`src/rtl/uart_transmitter.sv`:
```
// UART transmit serializer: start bit, LSB-first data, optional parity, stop bit(s),
// timed by a 16x oversampling tick. tx, tx_busy and tx_doneTick all come straight from flops.
module uart_transmitter #(
  parameter int DBIT       = 8,
  parameter int SB_TICK    = 16,
  parameter int PARITY_EN  = 0,
  parameter int PARITY_ODD = 0
) (
  input  logic       clk,
  input  logic       rst_n,
  input  logic       s_tick,
  input  logic       tx_start,
  input  logic [7:0] tx_dataIn,
  output logic       tx,
  output logic       tx_busy,
  output logic       tx_doneTick
);

  // Tick counter grows to 5 bits so stop periods of up to 32 ticks fit.
  localparam int CW = (SB_TICK > 16) ? 5 : 4;
  localparam logic [CW-1:0] TICK_LAST = CW'(15);
  localparam logic [CW-1:0] SB_LAST   = CW'(SB_TICK - 1);
  localparam logic [2:0]    N_LAST    = 3'(DBIT - 1);
  localparam logic          ODD_BIT   = 1'(PARITY_ODD);

  typedef enum logic [2:0] {
    IDLE   = 3'd0,
    START  = 3'd1,
    DATA   = 3'd2,
    PARITY = 3'd3,
    STOP   = 3'd4
  } state_t;

  state_t        state_r, state_s;
  logic [CW-1:0] s_cnt_r, s_cnt_s;
  logic [2:0]    n_cnt_r, n_cnt_s;
  logic [7:0]    b_r, b_s;
  logic          par_r, par_s;
  logic          tx_r, tx_s;
  logic          busy_r;
  logic          done_r, done_s;

  // Next-state, counter, shift-register and parity logic.
  always_comb begin
    state_s = state_r;
    s_cnt_s = s_cnt_r;
    n_cnt_s = n_cnt_r;
    b_s     = b_r;
    par_s   = par_r;
    done_s  = 1'b0;
    case (state_r)
      IDLE: begin
        if (tx_start) begin
          b_s     = tx_dataIn;
          s_cnt_s = '0;
          par_s   = 1'b0;
          state_s = START;
        end else begin
          state_s = IDLE;
        end
      end
      START: begin
        if (s_tick) begin
          if (s_cnt_r == TICK_LAST) begin
            s_cnt_s = '0;
            n_cnt_s = 3'd0;
            state_s = DATA;
          end else begin
            s_cnt_s = s_cnt_r + CW'(1);
          end
        end else begin
          s_cnt_s = s_cnt_r;
        end
      end
      DATA: begin
        if (s_tick) begin
          if (s_cnt_r == TICK_LAST) begin
            par_s   = par_r ^ b_r[0];
            b_s     = {1'b0, b_r[7:1]};
            s_cnt_s = '0;
            if (n_cnt_r == N_LAST) begin
              state_s = (PARITY_EN != 0) ? PARITY : STOP;
            end else begin
              n_cnt_s = n_cnt_r + 3'd1;
            end
          end else begin
            s_cnt_s = s_cnt_r + CW'(1);
          end
        end else begin
          s_cnt_s = s_cnt_r;
        end
      end
      PARITY: begin
        if (s_tick) begin
          if (s_cnt_r == TICK_LAST) begin
            s_cnt_s = '0;
            state_s = STOP;
          end else begin
            s_cnt_s = s_cnt_r + CW'(1);
          end
        end else begin
          s_cnt_s = s_cnt_r;
        end
      end
      STOP: begin
        if (s_tick) begin
          if (s_cnt_r == SB_LAST) begin
            s_cnt_s = '0;
            state_s = IDLE;
            done_s  = 1'b1;
          end else begin
            s_cnt_s = s_cnt_r + CW'(1);
          end
        end else begin
          s_cnt_s = s_cnt_r;
        end
      end
      default: begin
        state_s = IDLE;
      end
    endcase
  end

  // Line level is decoded from the upcoming state so the tx flop changes with it.
  always_comb begin
    tx_s = 1'b1;
    case (state_s)
      IDLE:    tx_s = 1'b1;
      START:   tx_s = 1'b0;
      DATA:    tx_s = b_s[0];
      PARITY:  tx_s = par_s ^ ODD_BIT;
      STOP:    tx_s = 1'b1;
      default: tx_s = 1'b1;
    endcase
  end

  // State and output registers.
  always_ff @(posedge clk or negedge rst_n) begin
    if (!rst_n) begin
      state_r <= IDLE;
      s_cnt_r <= '0;
      n_cnt_r <= 3'd0;
      b_r     <= 8'h00;
      par_r   <= 1'b0;
      tx_r    <= 1'b1;
      busy_r  <= 1'b0;
      done_r  <= 1'b0;
    end else begin
      state_r <= state_s;
      s_cnt_r <= s_cnt_s;
      n_cnt_r <= n_cnt_s;
      b_r     <= b_s;
      par_r   <= par_s;
      tx_r    <= tx_s;
      busy_r  <= (state_s != IDLE);
      done_r  <= done_s;
    end
  end

  assign tx          = tx_r;
  assign tx_busy     = busy_r;
  assign tx_doneTick = done_r;

endmodule

```
`config.mk`:
```
export PLATFORM = ihp-sg13g2
export DESIGN_NAME = uart_transmitter
export DESIGN_NICKNAME = d
export VERILOG_FILES = /design/src/rtl/uart_transmitter.sv
export SDC_FILE = /design/constraint.sdc
export NUM_CORES = 1
export LEC_CHECK = 0
export ABC_AREA = 1
export CAP_MARGIN = 20
export CORE_MARGIN = 24
export CORE_UTILIZATION = 50
export CTS_CLUSTER_DIAMETER = 60
export DETAILED_ROUTE_END_ITERATION = 10
export DONT_BUFFER_PORTS = 1
export PLACE_DENSITY = 0.76
export SETUP_SLACK_MARGIN = 0.4
export SLEW_MARGIN = 10
export SYNTH_ARGS = -nofsm -noshare
export SYNTH_HDL_FRONTEND = slang
export SYNTH_SLANG_ARGS = --single-unit
```
`constraint.sdc`:
```
create_clock -name clk -period 0.85 [get_ports clk]
set_input_delay 0.1275 -clock clk [delete_from_list [all_inputs] [get_ports clk]]
set_output_delay 0.1275 -clock clk [all_outputs]
set_load 0.05 [all_outputs]
```
Word-level counts from Yosys, hierarchy flattened
Index checks and enable logic that the tools add are counted.
Widths: inputs -> output; s select.

word-level totals
  bits of input ports = 12
  output and inout port bits = 3
  word-level logic and storage cells = 70
  register bits after elaboration = 22

operators by class
  reductions and logical operators = 9
  muxes and demuxes = 33
  bitwise logic cells = 1
  equal/unequal tests = 16
  add/sub/neg operators = 2

operators with widths
  cell                 number
  $mux 3               14
  $mux 8               3
  $pmux 8 s2           1
  $pmux 3 s5           1
  $eq 3x2->1 const B   4
  $mux 4               3
  $ne 2x2->1 const B   6
  $pmux 4 s2           1
  $mux 1               7
  $eq 3x1->1 const B   2
  $eq 3x3->1 const B   2
  $pmux 3 s2           1
  $reduce_and 6->1     1
  $reduce_bool 2->1    3
  $add 4x1->4 const B  1
  $eq 4x4->1 const B   1
  $reduce_and 4->1     1
  $reduce_or 4->1      1
  $add 3x1->3 const B  1
  $logic_not 3->1      1
  $pmux 1 s3           1
  $reduce_and 3->1     1
  $reduce_bool 3->1    1
  $ne 2x1->1 const B   1
  other kinds (2)      2

Longest topological paths before layout
Gate-level depths: netlist (run 1).

  depth after elaboration = 7
  mapped depth = 10
  depth with buffers taken out = 9

Worst setup path after synthesis (run 1)
No wires, ideal clock.

  path kind = register -> register
  start = register s_cnt_r[0]
  end = register busy_r, in the netlist tx_busy
  clock period less this slack = 881 ps
  setup time = 119 ps
  buffers on the path = 0
  data arrival time = 762 ps
  slack = -31 ps
  required time = 731 ps
  stages on the path, launching flop included = 9
  cells stage by stage = dfrbpq_1 nand2_2 nor2b_2 nand2_2 o21ai_1 nand2_1 inv_1 nand2_1 or2_1

on the way
  word-level cells in the longest chain between the ends = 5
  elaborated cells on any way between the ends = 11
  classes of those cells = eq/ne (1); mux (9); reduce/logical (1)

ends and longest elaborated chain
  item                                            RTL line  RTL
  start: declaration                              35        logic [CW-1:0] s_cnt_r, s_cnt_s;
  start signal: assignment                        150       s_cnt_r <= s_cnt_s;
  $eq 4x4->1 *                                    n/a
  $mux 3, on equally long branches (2 in series)  n/a
  $pmux 3 s5 *                                    51        case (state_r)
  $reduce_bool 3->1 *                             155       busy_r <= (state_s != IDLE);
  end signal: assignment                          155
  end: declaration                                40        logic busy_r;

Every way passes the cells marked *; elsewhere a longest branch is shown, timed or not.
A chain may end at the register's enable or synchronous reset.

Worst setup path in the final report (run 1)
  start = register s_cnt_r[2]
  end = register n_cnt_r[1]

on the way
  word-level cells in the longest chain between the ends = 3
  elaborated cells on any way between the ends = 4
  classes of those cells = eq/ne (3); reduce/logical (1)

ends and longest elaborated chain
  item                          RTL line  RTL
  $eq 4x4->1 *                  64, 77
  $ne 2x2->1 (no line)          n/a
  $reduce_and 6->1 (no line) *  n/a
  end signal: assignment        151       n_cnt_r <= n_cnt_s;
  end: declaration              36        logic [2:0] n_cnt_r, n_cnt_s;

Marks and branches as above.

==> results.md, run 1 <==
- The number of max-fanout violations in the final report is 0.
- The overall die area is 12300 sq um.
- Setup slack on the critical path of the routed design comes to -159 ps.
- The combined buffer and inverter count along the critical path is 2.
- The first global-routing pass estimated 6.26 mm of wire.
- TritonCTS built the clock tree.
- For this run, the register share of the synthesized area comes to 54.8%.
- During I/O placement, the number of pins put on the boundary was 15.
- The final hold violation count was 0.
- For this design the ratio of total power to cell area is 1370 nW/um^2.
- The number of cells produced by synthesis is 126.
- The setup TNS is -1950 ps.
- The number of max-slew violations in the final report is 0.
- With fillers left out, the area of the finished cells amounts to 2560 sq um.
- Counting every net in the synthesized netlist gives 138.
- Data on the critical path is required at its endpoint by 930 ps.
- Detailed placement ended at an HPWL of 2.62 mm.
- The count of distinct cell types in the synthesized netlist is 21.
- For this run, the post-layout net count is 204.
- From synthesis to final layout, the design area changed by 30.2%.
- The clock passes through at most 2 buffers.
- The number of fillers in the final layout is 177.
- In this run, post-CTS hold repair placed 0 buffers.
- Hold timing on the final database bottoms out at a slack of 9.96 ps.
- The pre-CTS setup slack is -132 ps.
- The number of max-cap violations is 0.
- The worst relative slew slack is 94.5%.
- The post-route minimum period is 1010 ps.
- Of the available clock period, the critical path in the final layout requires 119%.
- After floorplanning, the core was sized to cover 3540 sq um.
- The final reports fail on setup timing.
- The largest net degree at the start of global routing is 23.
- Setup repair after global routing could not meet its margin everywhere.
- Once placement finished, the instance area stood at 2250 sq um.
- In this run the vertical extent of the chip is 111 microns.
- STA classifies the critical path startpoint as a register.
- The pin slew with the least headroom to its limit is 138 ps.
- The first detailed-routing pass took 4 iterations.
- The cell family with the largest share of critical-path delay is simple AND/OR/NAND/NOR gates.
- The number of antenna violations at the first check in global routing is 0.
- For this run, the top clock speed supported by timing is 0.992 GHz.
- For this run, the number of Yosys warnings is 1.
- After clock tree synthesis, the clock-pin slew on the worst setup and hold paths is 80 ps.
- In this run, placement finished with an instance count of 165.
- The flow ran to the end, but the final reports show violations.
- Summed over all layers, the global routing overflow is 0.
- The critical path goes through nand3_1 -> nor2_2 -> nand2_2 -> buf_1 -> buf_1 -> nand2_2 -> nand2_2 -> o21ai_1.
- Counting flops and latches in the post-synthesis netlist gives 22.
- The worst min-delay path class is in2async.
- The well-tap cell count is 0.
- The design draws 3.50 mW.
- The H-tree was split into 2 levels.
- The initial utilization of the core area, before any placement, comes to 55.6%.
- The most numerous cell type found on the critical path is sg13g2_nand2_2.
- The kind of critical path is reg2reg.
- The cell at the root of the clock tree is sg13g2_buf_2.
- The number of standard-cell rows in the floorplan is 15.
- For this design, the slowest cell found on the critical path is sg13g2_dfrbpq_2.
- The detail-routed via count per cell is 5.32.
- Between clock sinks in the finished design, the worst skew comes to 15.7 ps.
- The filler-free cell count of the finished design is 193.
- Dividing the detail-routed wire length by the instance count gives 19.0 microns.
- The number of port buffers is 0.
- Counting the buffers created by CTS gives 5.
- The worst-case IR drop observed on VDD is 9.99 mV.
- The source-to-sink clock delay at the later pin of the worst-skew pair is 210 ps.
- In the post-synthesis netlist, the biggest area contributors are sg13g2_dfrbpq_1, sg13g2_nand2_1, sg13g2_o21ai_1, sg13g2_inv_1, sg13g2_a22oi_1.
- The clock net sink count is 22.
- For this block, the via count after detailed routing is 1026.
- The total wire length is 3.67 mm.
- The number of inserted diodes is 0.
- The horizontal extent of the die is 111 microns.
- The number of global-route vias before repair was 1040.
- The mean instance size in the synthesized netlist is 15.6 sq um.
- The share of the synthesized area in the top cell type is 54.8%.
- The worst setup path is captured at a register.
- The library cell occupying the most area in the post-synthesis netlist is sg13g2_dfrbpq_1.
- The post-route core utilization is 72.4%.
- In this run the cell area of the synthesized design comes to 1970 sq um.
- The overall global routing resource usage is 4.66%.
- Once detail routing completed, the nets flagged for antenna violations numbered 0.
- The ratio of cells with drive above 1 in the final layout is 27.5%.
- The leakage power is 74.9 nW.
- The longest individual stage delay on the worst path is 210 ps.
- Along the worst path, the maximum fanout reaches 4.
- The violation count after the first detailed-route iteration is 85.
- The final number of setup-violating endpoints is 20.
- The data arrival time of the worst path is 1090 ps.
- At the end of routability-driven placement, the weighted congestion stood at 0.471.
- The most common flop cell mapped by yosys is sg13g2_dfrbpq_1.
- After detailed routing, the number of remaining DRC violations is 0.
per-layer routing:
metal | vias to the layer above | global-route usage [%] | wire, microns
Metal5 | - | 0 | 0
Metal2 | 453 | 12.1 | 2070
Metal4 | 0 | 0 | 88
Metal3 | 20 | 7.10 | 1510
Metal1 | 553 | - | -
flip-flops by register name, indices dropped and copies added, names as in the netlist:
register and flops:
b_r 8, n_cnt_r 3, par_r 1, s_cnt_r 4, state_r 3, tx 1, tx_busy 1, tx_doneTick 1
worst register-to-register path: stages, from the launching register on:
cell	delay, ps
sg13g2_dfrbpq_2	210
sg13g2_nand3_1	100
sg13g2_nor2_2	110
sg13g2_nand2_2	90
sg13g2_buf_1	80
sg13g2_buf_1	70
sg13g2_nand2_2	50
sg13g2_nand2_2	80
sg13g2_o21ai_1	100
cells in the final DEF (no fill, tap or decap):
| cell | instances |
|---|---|
| sg13g2_buf_1 | 54 |
| sg13g2_inv_1 | 16 |
| sg13g2_nand2_1 | 15 |
| sg13g2_o21ai_1 | 15 |
| sg13g2_dfrbpq_1 | 13 |
| sg13g2_nand2_2 | 12 |
| sg13g2_buf_2 | 11 |
| sg13g2_dfrbpq_2 | 9 |
| sg13g2_a22oi_1 | 7 |
| sg13g2_nand3_1 | 6 |
| sg13g2_nor2_2 | 5 |
| sg13g2_inv_2 | 5 |
| sg13g2_nand2b_1 | 5 |
| sg13g2_nor2b_1 | 4 |
| sg13g2_a21oi_2 | 4 |
| sg13g2_inv_4 | 3 |
| sg13g2_nor2b_2 | 2 |
| sg13g2_nor3_2 | 1 |
| sg13g2_nor3_1 | 1 |
| sg13g2_nand4_1 | 1 |
| sg13g2_and2_1 | 1 |
| sg13g2_or2_1 | 1 |
| sg13g2_xor2_1 | 1 |
| sg13g2_buf_8 | 1 |
cell usage after synthesis (2+ instances only):
master	number
sg13g2_dfrbpq_1	22
sg13g2_nor2b_2	2
sg13g2_nand2b_1	5
sg13g2_a22oi_1	7
sg13g2_nand2_1	21
sg13g2_a21oi_1	4
sg13g2_nor2_2	2
sg13g2_nor2_1	3
sg13g2_nor2b_1	4
sg13g2_nand3_1	6
sg13g2_o21ai_1	15
sg13g2_inv_2	4
sg13g2_inv_1	17
sg13g2_nor3_1	2
sg13g2_nand2_2	6
cell type report:
cell class	count	area [sq um]	area share, %
clock buffers	6	52.6	2.06
repair buffers	60	463	18.1
multi-input cells	81	795	31.0
flip-flops and latches	22	1090	42.7
inverters	22	145	5.67
clock inverters	2	10.9	0.425
report_power, final:
part           switching [mW]  internal (mW)
logic                   0.581          0.493
registers               0.156           1.91
clock network           0.221          0.138
total                   0.958           2.54
what timing repair did:
action | CTS | global route
pin swaps | 16 | 13
hold endpoints to repair | 0 | 6
setup buffers | 13 | 7
gates resized for setup | 24 | 1
setup endpoints to repair | 25 | 25
cell families after synthesis:
| group | Yosys count | share of synthesized area [%] |
|---|---|---|
| buf+inv | 23 | 7.93 |
| compound gates | 26 | 12.6 |
| xor+xnor | 1 | 0.738 |
| flops | 22 | 54.8 |
| simple gates | 54 | 23.9 |
final timing paths:
path                                           to                   start  cells after the start  slack [ps]
setup reg to reg           n_cnt_r[1]$_DFFE_PN0P_  s_cnt_r[2]$_DFFE_PN0P_                      8        -160
min in group clk               b_r[7]$_DFFE_PN0P_            tx_dataIn[7]                      2          40
hold reg to reg                b_r[7]$_DFFE_PN0P_      b_r[7]$_DFFE_PN0P_                      2         300
setup / recovery           n_cnt_r[1]$_DFFE_PN0P_  s_cnt_r[2]$_DFFE_PN0P_                      8        -160
max in group asynchronous    state_r[0]$_DFF_PN0_                   rst_n                      0         800
hold / removal             n_cnt_r[0]$_DFFE_PN0P_                   rst_n                      0          10
Note: power is estimated with default switching activity, not from simulation.
==> inputs of run 2 (changes only) <==
Settings changed: PLACE_DENSITY 0.76 to 0.79.
==> run 2 against run 1 <==
  * The flow still finishes with violations (setup timing)
  * Routed wire length grew 9.8%
  * Sequential share of layout area decreased by 0.11 points
  * Highest routed layer unchanged
  * Flip-flop and latch count stayed put
  * Critical endpoint is now tx$_DFF_PN1_
  * Combinational power hardly changed
  * Largest cell class unchanged
==> results.md, run 2 (synthesis results as in run 1) <==
- The number of nets at the end of the flow is 199 (was 204).
- The final clock period utilization by the worst path is 117% (was 119%).
- The count of nets left with antenna violations after detail routing is 0 (unchanged).
- The cell with the most instances on the worst path is sg13g2_nand3_1 (was sg13g2_nand2_2).
- The kind of start point of the critical path is a register (unchanged).
- The clock tree from TritonCTS is done (unchanged).
- The effective utilization at floorplan is 55.6% (unchanged).
- The overall die area is 12300 sq um (unchanged).
- The final design instance area without fill is 2560 sq um (about the same).
- The clock net sink count is 22 (unchanged).
- The area of the core was 3540 sq um (unchanged).
- The cts-stage hold buffer count is 0 (unchanged).
- The number of levels the H-tree was split into is 2 (unchanged).
- The worst setup path startpoint is s_cnt_r[1]$_DFFE_PN0P_ (was s_cnt_r[2]$_DFFE_PN0P_).
- The number of detailed-route iterations in the first pass is 4 (unchanged).
- The longest individual stage delay on the worst path was 220 ps (was 210 ps).
- The cell at the root of the clock tree is sg13g2_buf_2 (unchanged).
- The die extent in y is 111 microns (unchanged).
- The cell with the biggest individual delay on the critical path is sg13g2_dfrbpq_2 (unchanged).
- Run status: finished with violations (unchanged).
- The kind of critical path is reg2reg (unchanged).
- The violation count after the first detailed-route iteration is 136 (was 85).
- Violations in the final reports: setup timing (unchanged).
- The cell family with the largest share of critical-path delay is simple AND/OR/NAND/NOR gates (unchanged).
- The first-pass GRT wire length is 6.35 mm (was 6.26 mm).
- The largest net degree at the start of global routing is 23 (unchanged).
- The worst clock skew came to 16.7 ps (was 15.7 ps).
- The HPWL after detailed placement is 2.88 mm (was 2.62 mm).
- The number of port buffers came to 0 (unchanged).
- The number of ports placed on the die boundary is 15 (unchanged).
- The peak fanout along the critical path was 4 (unchanged).
- The well-tap cell count is 0 (unchanged).
- The setup TNS is -1780 ps (was -1950 ps).
- The data arrival time of the worst path is 1100 ps (was 1090 ps).
- Commonest cells after routing, fill and taps aside: sg13g2_buf_1, sg13g2_inv_1, sg13g2_nand2_2, sg13g2_o21ai_1, sg13g2_dfrbpq_1 (was sg13g2_buf_1, sg13g2_inv_1, sg13g2_nand2_1, sg13g2_o21ai_1, sg13g2_dfrbpq_1).
- The post-route minimum period is 994 ps (was 1010 ps).
- The worst-case reg-to-reg path depth was 6 (was 8).
- The number of flip-flops in the largest register came to 8 (unchanged).
- The register ranked first by flip-flop count is b_r (unchanged).
- The total power is 3.51 mW (was 3.50 mW).
- The DRC violation count after routing is 0 (unchanged).
- Critical Path, Cell by Cell: nand3_1 -> nor2_2 -> nand2_2 -> o21ai_1 -> nand3_1 -> nor2b_1 (was nand3_1 -> nor2_2 -> nand2_2 -> buf_1 -> buf_1 -> nand2_2 -> nand2_2 -> o21ai_1).
- The register-to-register setup slack was -140 ps (was -160 ps).
- The combined buffer and inverter count along the critical path is 0 (was 2).
- The final number of setup-violating endpoints was 20 (unchanged).
- The number of antenna violations at the first check in global routing came to 0 (unchanged).
- The sum of overflow across all layers after global routing was 0 (unchanged).
- The startpoint of the worst register-to-register path is s_cnt_r[1]$_DFFE_PN0P_ (was s_cnt_r[2]$_DFFE_PN0P_).
- The number of global-route vias before repair came to 1050 (was 1040).
- The number of max-slew violations in the final report is 0 (unchanged).
- The total placed instance area came to 2290 sq um (was 2250 sq um).
- The sort of element at the end of the critical path is a register (unchanged).
- The detail-routed via count per cell came to 5.75 (was 5.32).
- The minimum hold slack is 6.81 ps (was 9.96 ps).
- The worst min-delay path class is in2async (unchanged).
- The ratio of cells with drive above 1 in the final layout is 29.4% (was 27.5%).
- The worst-case setup margin in the final layout came to -144 ps (was -159 ps).
- The most common cell after layout, fill and taps aside is sg13g2_buf_1 (unchanged).
- The maximum VDD drop is 9.25 mV (was 9.99 mV).
- The number of standard-cell rows in the floorplan is 15 (unchanged).
- The overall via count from detail_route is 1076 (was 1026).
- The endpoint of the worst register-to-register path is tx$_DFF_PN1_ (was n_cnt_r[1]$_DFFE_PN0P_).
- The number of max-cap violations is 0 (unchanged).
- The highest achievable clock rate is 1.01 GHz (was 0.992 GHz).
- The number of max-fanout violations in the final report was 0 (unchanged).
- The total wire length is 4.03 mm (was 3.67 mm).
- The post-synthesis to final-layout area growth is 30.1% (was 30.2%).
- Unrepaired setup endpoints after global routing: true (unchanged).
- The final hold violation count is 0 (unchanged).
- The maximum buffer depth of the clock tree is 2 (unchanged).
- The worst path required time is 960 ps (was 930 ps).
- The pin slew with the least headroom to its limit is 146 ps (was 138 ps).
- The number of inserted diodes is 0 (unchanged).
- The source-to-sink clock delay at the later pin of the worst-skew pair is 210 ps (about the same).
- The cell depth of the worst setup path is 6 (was 8).
- The worst relative slew slack is 94.2% (was 94.5%).
- The global placement routability congestion was 0.473 (was 0.471).
- The mean routed wirelength per cell is 21.5 microns (was 19.0 microns).
- The horizontal extent of the die was 111 microns (unchanged).
- The leakage power came to 78.0 nW (was 74.9 nW).
- The number of buffers added by the clock tree synthesis step is 5 (unchanged).
- The power density of the placed cells is 1370 nW/um^2 (about the same).
- The overall global routing resource usage is 4.83% (was 4.66%).
- Largest registers ranked by flip-flop count: b_r (8), s_cnt_r (4) (unchanged).
- The CTS clock-pin slew for the worst setup and hold paths is 80 ps (about the same).
## run 2: cell types whose count changed in the layout (fill, tap and decap cells not counted), sizes merged
cell,change
buf,-6
## run 2: cell type report
cell class | count | area, sq um
Timing Repair Buffer | 55 | 455
Inverter | 22 | 156
Multi-Input combinational cell | 81 | 800
Sequential cell | 22 | 1090
Fill cell | 168 | 980
Clock buffer | 5 | 45.4
Clock inverter | 2 | 10.9
## run 2: power breakdown
| part | switching, mW | internal [mW] | total (mW) |
|---|---|---|---|
| combinational | 0.591 | 0.480 | 1.07 |
| sequential | 0.181 | 1.90 | 2.08 |
| clock | 0.232 | 0.125 | 0.357 |
| total | 1.00 | 2.51 | 3.51 |
## run 2: how the worst max path moves through the flow
stage,slack (ps),to
detailed placement,-140,n_cnt_r[1]$_DFFE_PN0P_
CTS,-120,n_cnt_r[1]$_DFFE_PN0P_
global placement,-90,tx$_DFF_PN1_
global route,-200,tx$_DFF_PN1_
floorplan,-20,tx_busy$_DFF_PN0_
finish,-140,tx$_DFF_PN1_
## run 2: worst reg2reg max path: cells and delay by family (launching register included)
kind	cells	stage delay (ps)
compound gates	1	140
simple gates	5	540
flops	1	220
## run 2: metrics by stage
stage	std cells	utilization (%)	setup WS, ps
2_1_floorplan	126	-	-17.0
3_3_place_gp	167	64.7	-93.1
3_5_place_dp	167	64.7	-143
4_1_cts	179	69.3	-125
5_1_grt	187	72.3	-202
6_report	187	72.3	-144
## run 2: metal layers
metal | routed length [microns] | global-route usage (%) | up-vias
Metal4 | 276 | 0.115 | 0
Metal3 | 1490 | 6.69 | 51
Metal1 | - | - | 541
Metal2 | 2260 | 13.4 | 484
Metal5 | 0 | 0 | -
## run 2: what timing repair did
item	in CTS	in global routing
gates resized for setup	17	12
setup buffers	5	8
endpoints found under the setup margin	25	25
pin swaps	13	10
endpoints found under the hold margin	0	7
==> inputs of run 3 (changes only) <==
Settings changed: CORE_ASPECT_RATIO from default to 1.1, CORE_UTILIZATION 50 to 25, CTS_CLUSTER_DIAMETER 60 to 120, HOLD_SLACK_MARGIN from default to 0.12, PLACE_DENSITY 0.79 to 0.48.
==> run 3 against run 2 <==
  * The flow still finishes with violations (setup timing)
  * Global-route usage fell by 2.0 points
  * Worst setup slack better by 1.7 ps
  * Worst hold slack better by 23 ps
  * Critical path type unchanged
  * First-iteration DRC count down 76%
  * Register-to-register slack is essentially flat
  * Critical path depth grew 3
  * Critical endpoint unchanged
  * Fmax increased by 0.17%
  * Die area is 53% higher
  * Sequential share of layout area is 0.63 points lower
  * Flip-flop and latch count did not move
==> results.md, run 3 (synthesis results as in run 1) <==
- The DRC violation count after routing is 0 (unchanged).
- The worst path required time is 920 ps (was 960 ps).
- The number of inserted diodes came to 0 (unchanged).
- The count of nets left with antenna violations after detail routing is 0 (unchanged).
- The number of max-cap violations is 0 (unchanged).
- The register-to-register setup slack is -140 ps (about the same).
- The cell with the biggest individual delay on the critical path is sg13g2_dfrbpq_2 (unchanged).
- The number of fillers in the final layout was 487 (was 168).
- The cell at the root of the clock tree is sg13g2_buf_4 (was sg13g2_buf_2).
- The detailed-routed wire length on Metal4 is 55 microns (was 276 microns).
- The minimum hold slack was 30.3 ps (was 6.81 ps).
- The violation count after the first detailed-route iteration is 32 (was 136).
- The die extent in y is 141 microns (was 111 microns).
- The most common cell after layout, fill and taps aside is sg13g2_buf_1 (unchanged).
- The overall die area is 18700 sq um (was 12300 sq um).
- The peak fanout along the critical path was 4 (unchanged).
- The number of port buffers is 0 (unchanged).
- The number of global-route vias before repair was 997 (was 1050).
- Critical Path, Cell by Cell: nand3_1 -> nor2_2 -> nand2_2 -> buf_1 -> nand3_1 -> nand2_2 -> nand2_1 -> nand2_1 -> nor2b_1 (was nand3_1 -> nor2_2 -> nand2_2 -> o21ai_1 -> nand3_1 -> nor2b_1).
- The longest individual stage delay on the worst path is 200 ps (was 220 ps).
- The filler-free cell count of the finished design came to 188 (was 187).
- The number of ports placed on the die boundary is 15 (unchanged).
- Commonest cells after routing, fill and taps aside: sg13g2_buf_1, sg13g2_inv_1, sg13g2_o21ai_1, sg13g2_nand2_2 (was sg13g2_buf_1, sg13g2_inv_1, sg13g2_nand2_2, sg13g2_o21ai_1, sg13g2_dfrbpq_1).
- The register ranked first by flip-flop count is b_r (unchanged).
- The worst clock skew is 1.34 ps (was 16.7 ps).
- The leakage power came to 309 nW (was 78.0 nW).
- The number of buffers added by the clock tree synthesis step is 5 (unchanged).
- Run status: finished with violations (unchanged).
- The global placement routability congestion came to 0.474 (was 0.473).
- The maximum buffer depth of the clock tree is 2 (unchanged).
- The startpoint of the worst register-to-register path is s_cnt_r[1]$_DFFE_PN0P_ (unchanged).
- The area of combinational cells with multiple inputs is 800 sq um (unchanged).
- The final clock period utilization by the worst path is 117% (about the same).
- The capture point of the critical path is tx$_DFF_PN1_ (unchanged).
- The CTS clock-pin slew for the worst setup and hold paths is 40 ps (was 80 ps).
- The number of levels the H-tree was split into is 2 (unchanged).
- The clock net sink count is 22 (unchanged).
- The number of standard-cell rows in the floorplan is 23 (was 15).
- The largest net degree at the start of global routing was 23 (unchanged).
- The kind of critical path is reg2reg (unchanged).
- The worst-case setup margin in the final layout is -143 ps (was -144 ps).
- The maximum VDD drop is 5.52 mV (was 9.25 mV).
- The post-route minimum period is 993 ps (was 994 ps).
- The highest achievable clock rate came to 1.01 GHz (about the same).
- The worst setup path startpoint is s_cnt_r[1]$_DFFE_PN0P_ (unchanged).
- The storage element area came to 1090 sq um (about the same).
- The sort of element at the end of the critical path is a register (unchanged).
- The Metal3 layer wire length in the routed design came to 1.48 mm (was 1.49 mm).
- The source-to-sink clock delay at the later pin of the worst-skew pair came to 190 ps (was 210 ps).
- The post-synthesis to final-layout area growth is 32.5% (was 30.1%).
- The horizontal extent of the die is 133 microns (was 111 microns).
- The well-tap cell count was 0 (unchanged).
- The number of max-slew violations in the final report is 0 (unchanged).
- The clock tree from TritonCTS is done (unchanged).
- Violations in the final reports: setup timing (unchanged).
- The number of flip-flops in the largest register came to 8 (unchanged).
- The number of cells after detailed placement came to 161 (was 167).
- The number of antenna violations at the first check in global routing came to 0 (unchanged).
- The number of nets at the end of the flow is 199 (unchanged).
- The number of detailed-route iterations in the first pass is 4 (unchanged).
- The length of routed wiring on Metal2 is 2.27 mm (was 2.26 mm).
- The sum of overflow across all layers after global routing is 0 (unchanged).
- The power density of the placed cells came to 1400 nW/um^2 (was 1370 nW/um^2).
- The ratio of cells with drive above 1 in the final layout was 31.9% (was 29.4%).
- The worst relative slew slack is 94.2% (about the same).
- The overall global routing resource usage is 2.84% (was 4.83%).
- The detail-routed via count per cell is 5.07 (was 5.75).
- The endpoint of the worst register-to-register path is tx$_DFF_PN1_ (unchanged).
- The area of the core was 7340 sq um (was 3540 sq um).
- The first-pass GRT wire length was 5.85 mm (was 6.35 mm).
- The worst-case reg-to-reg path depth came to 9 (was 6).
- The final number of setup-violating endpoints is 20 (unchanged).
- The pin slew with the least headroom to its limit is 146 ps (about the same).
- The number of max-fanout violations in the final report is 0 (unchanged).
- The final hold violation count is 0 (unchanged).
- The effective utilization at floorplan is 26.8% (was 55.6%).
- The HPWL after detailed placement was 2.71 mm (was 2.88 mm).
- The worst min-delay path class is in2async (unchanged).
- The total wire length was 3.81 mm (was 4.03 mm).
- The mean routed wirelength per cell came to 20.2 microns (was 21.5 microns).
- Unrepaired setup endpoints after global routing: true (unchanged).
- Largest registers ranked by flip-flop count: b_r (8), s_cnt_r (4) (unchanged).
- The kind of start point of the critical path is a register (unchanged).
- The overall via count from detail_route is 953 (was 1076).
- The data arrival time of the worst path came to 1070 ps (was 1100 ps).
==> run 3: cell count changes in the layout (fill, tap and decap cells not counted), moves of 2 or more <==
cell / before / now
sg13g2_buf_1: 46 / 44
sg13g2_buf_4: 2 / 5
sg13g2_dfrbpq_1: 15 / 13
sg13g2_dfrbpq_2: 7 / 9
sg13g2_nor2b_1: 4 / 2
sg13g2_nor2b_2: 2 / 4
==> run 3: how the worst min path moves through the flow <==
stage / startpoint / cells past startpoint / to
floorplan: rst_n / 0 / b_r[0]$_DFF_PN0_
global placement: rst_n / 0 / b_r[6]$_DFFE_PN0P_
detailed placement: rst_n / 0 / b_r[5]$_DFFE_PN0P_
CTS: rst_n / 0 / b_r[5]$_DFFE_PN0P_
global route: rst_n / 0 / b_r[6]$_DFFE_PN0P_
finish: rst_n / 0 / b_r[5]$_DFFE_PN0P_
==> run 3: layout make-up <==
class	count	area share (%)
multi-input cells	81	30.7
repair buffers	55	17.8
flip-flops and latches	22	42.0
inverters	22	5.99
clock buffers	6	3.06
clock inverters	2	0.418
==> run 3: what timing repair did <==
item	in CTS	in global routing
setup endpoints to repair	25	25
pin swaps	15	17
endpoints found under the hold margin	29	29
gates resized for setup	16	19
setup buffers	11	8
cloned	0	0
==> run 3: power by group <==
part           switching, mW  internal, mW
combinational          0.565         0.515
sequential             0.169          1.92
clock                  0.237         0.237
total                  0.972          2.67
==> run 3: per-stage QoR <==
step	total power, mW	util, %	instance area [sq um]	setup slack (ps)	setup TNS (ps)
final	3.64	35.5	2610	-143	-1950
after global routing	3.87	35.5	2610	-231	-3550
after CTS	3.53	33.7	2470	-108	-1150
after detailed placement	2.92	30.5	2240	-113	-1080
after global placement	2.90	30.5	2240	-101	-941
after floorplan	2.61	-	1980	-17.0	-35.6
==> run 3: worst max-delay path: cells and delay by family, from the launching register on <==
family | cells | cell delay [ps]
flops | 1 | 200
simple gates | 8 | 590
buf+inv | 1 | 90
==> run 3: routing by layer <==
metal	global-route usage [%]	up-vias	part of all wire (%)
Metal5	0	-	0
Metal4	0.174	0	1.4
Metal3	4.35	12	39
Metal2	7.21	397	60
Metal1	-	544	-
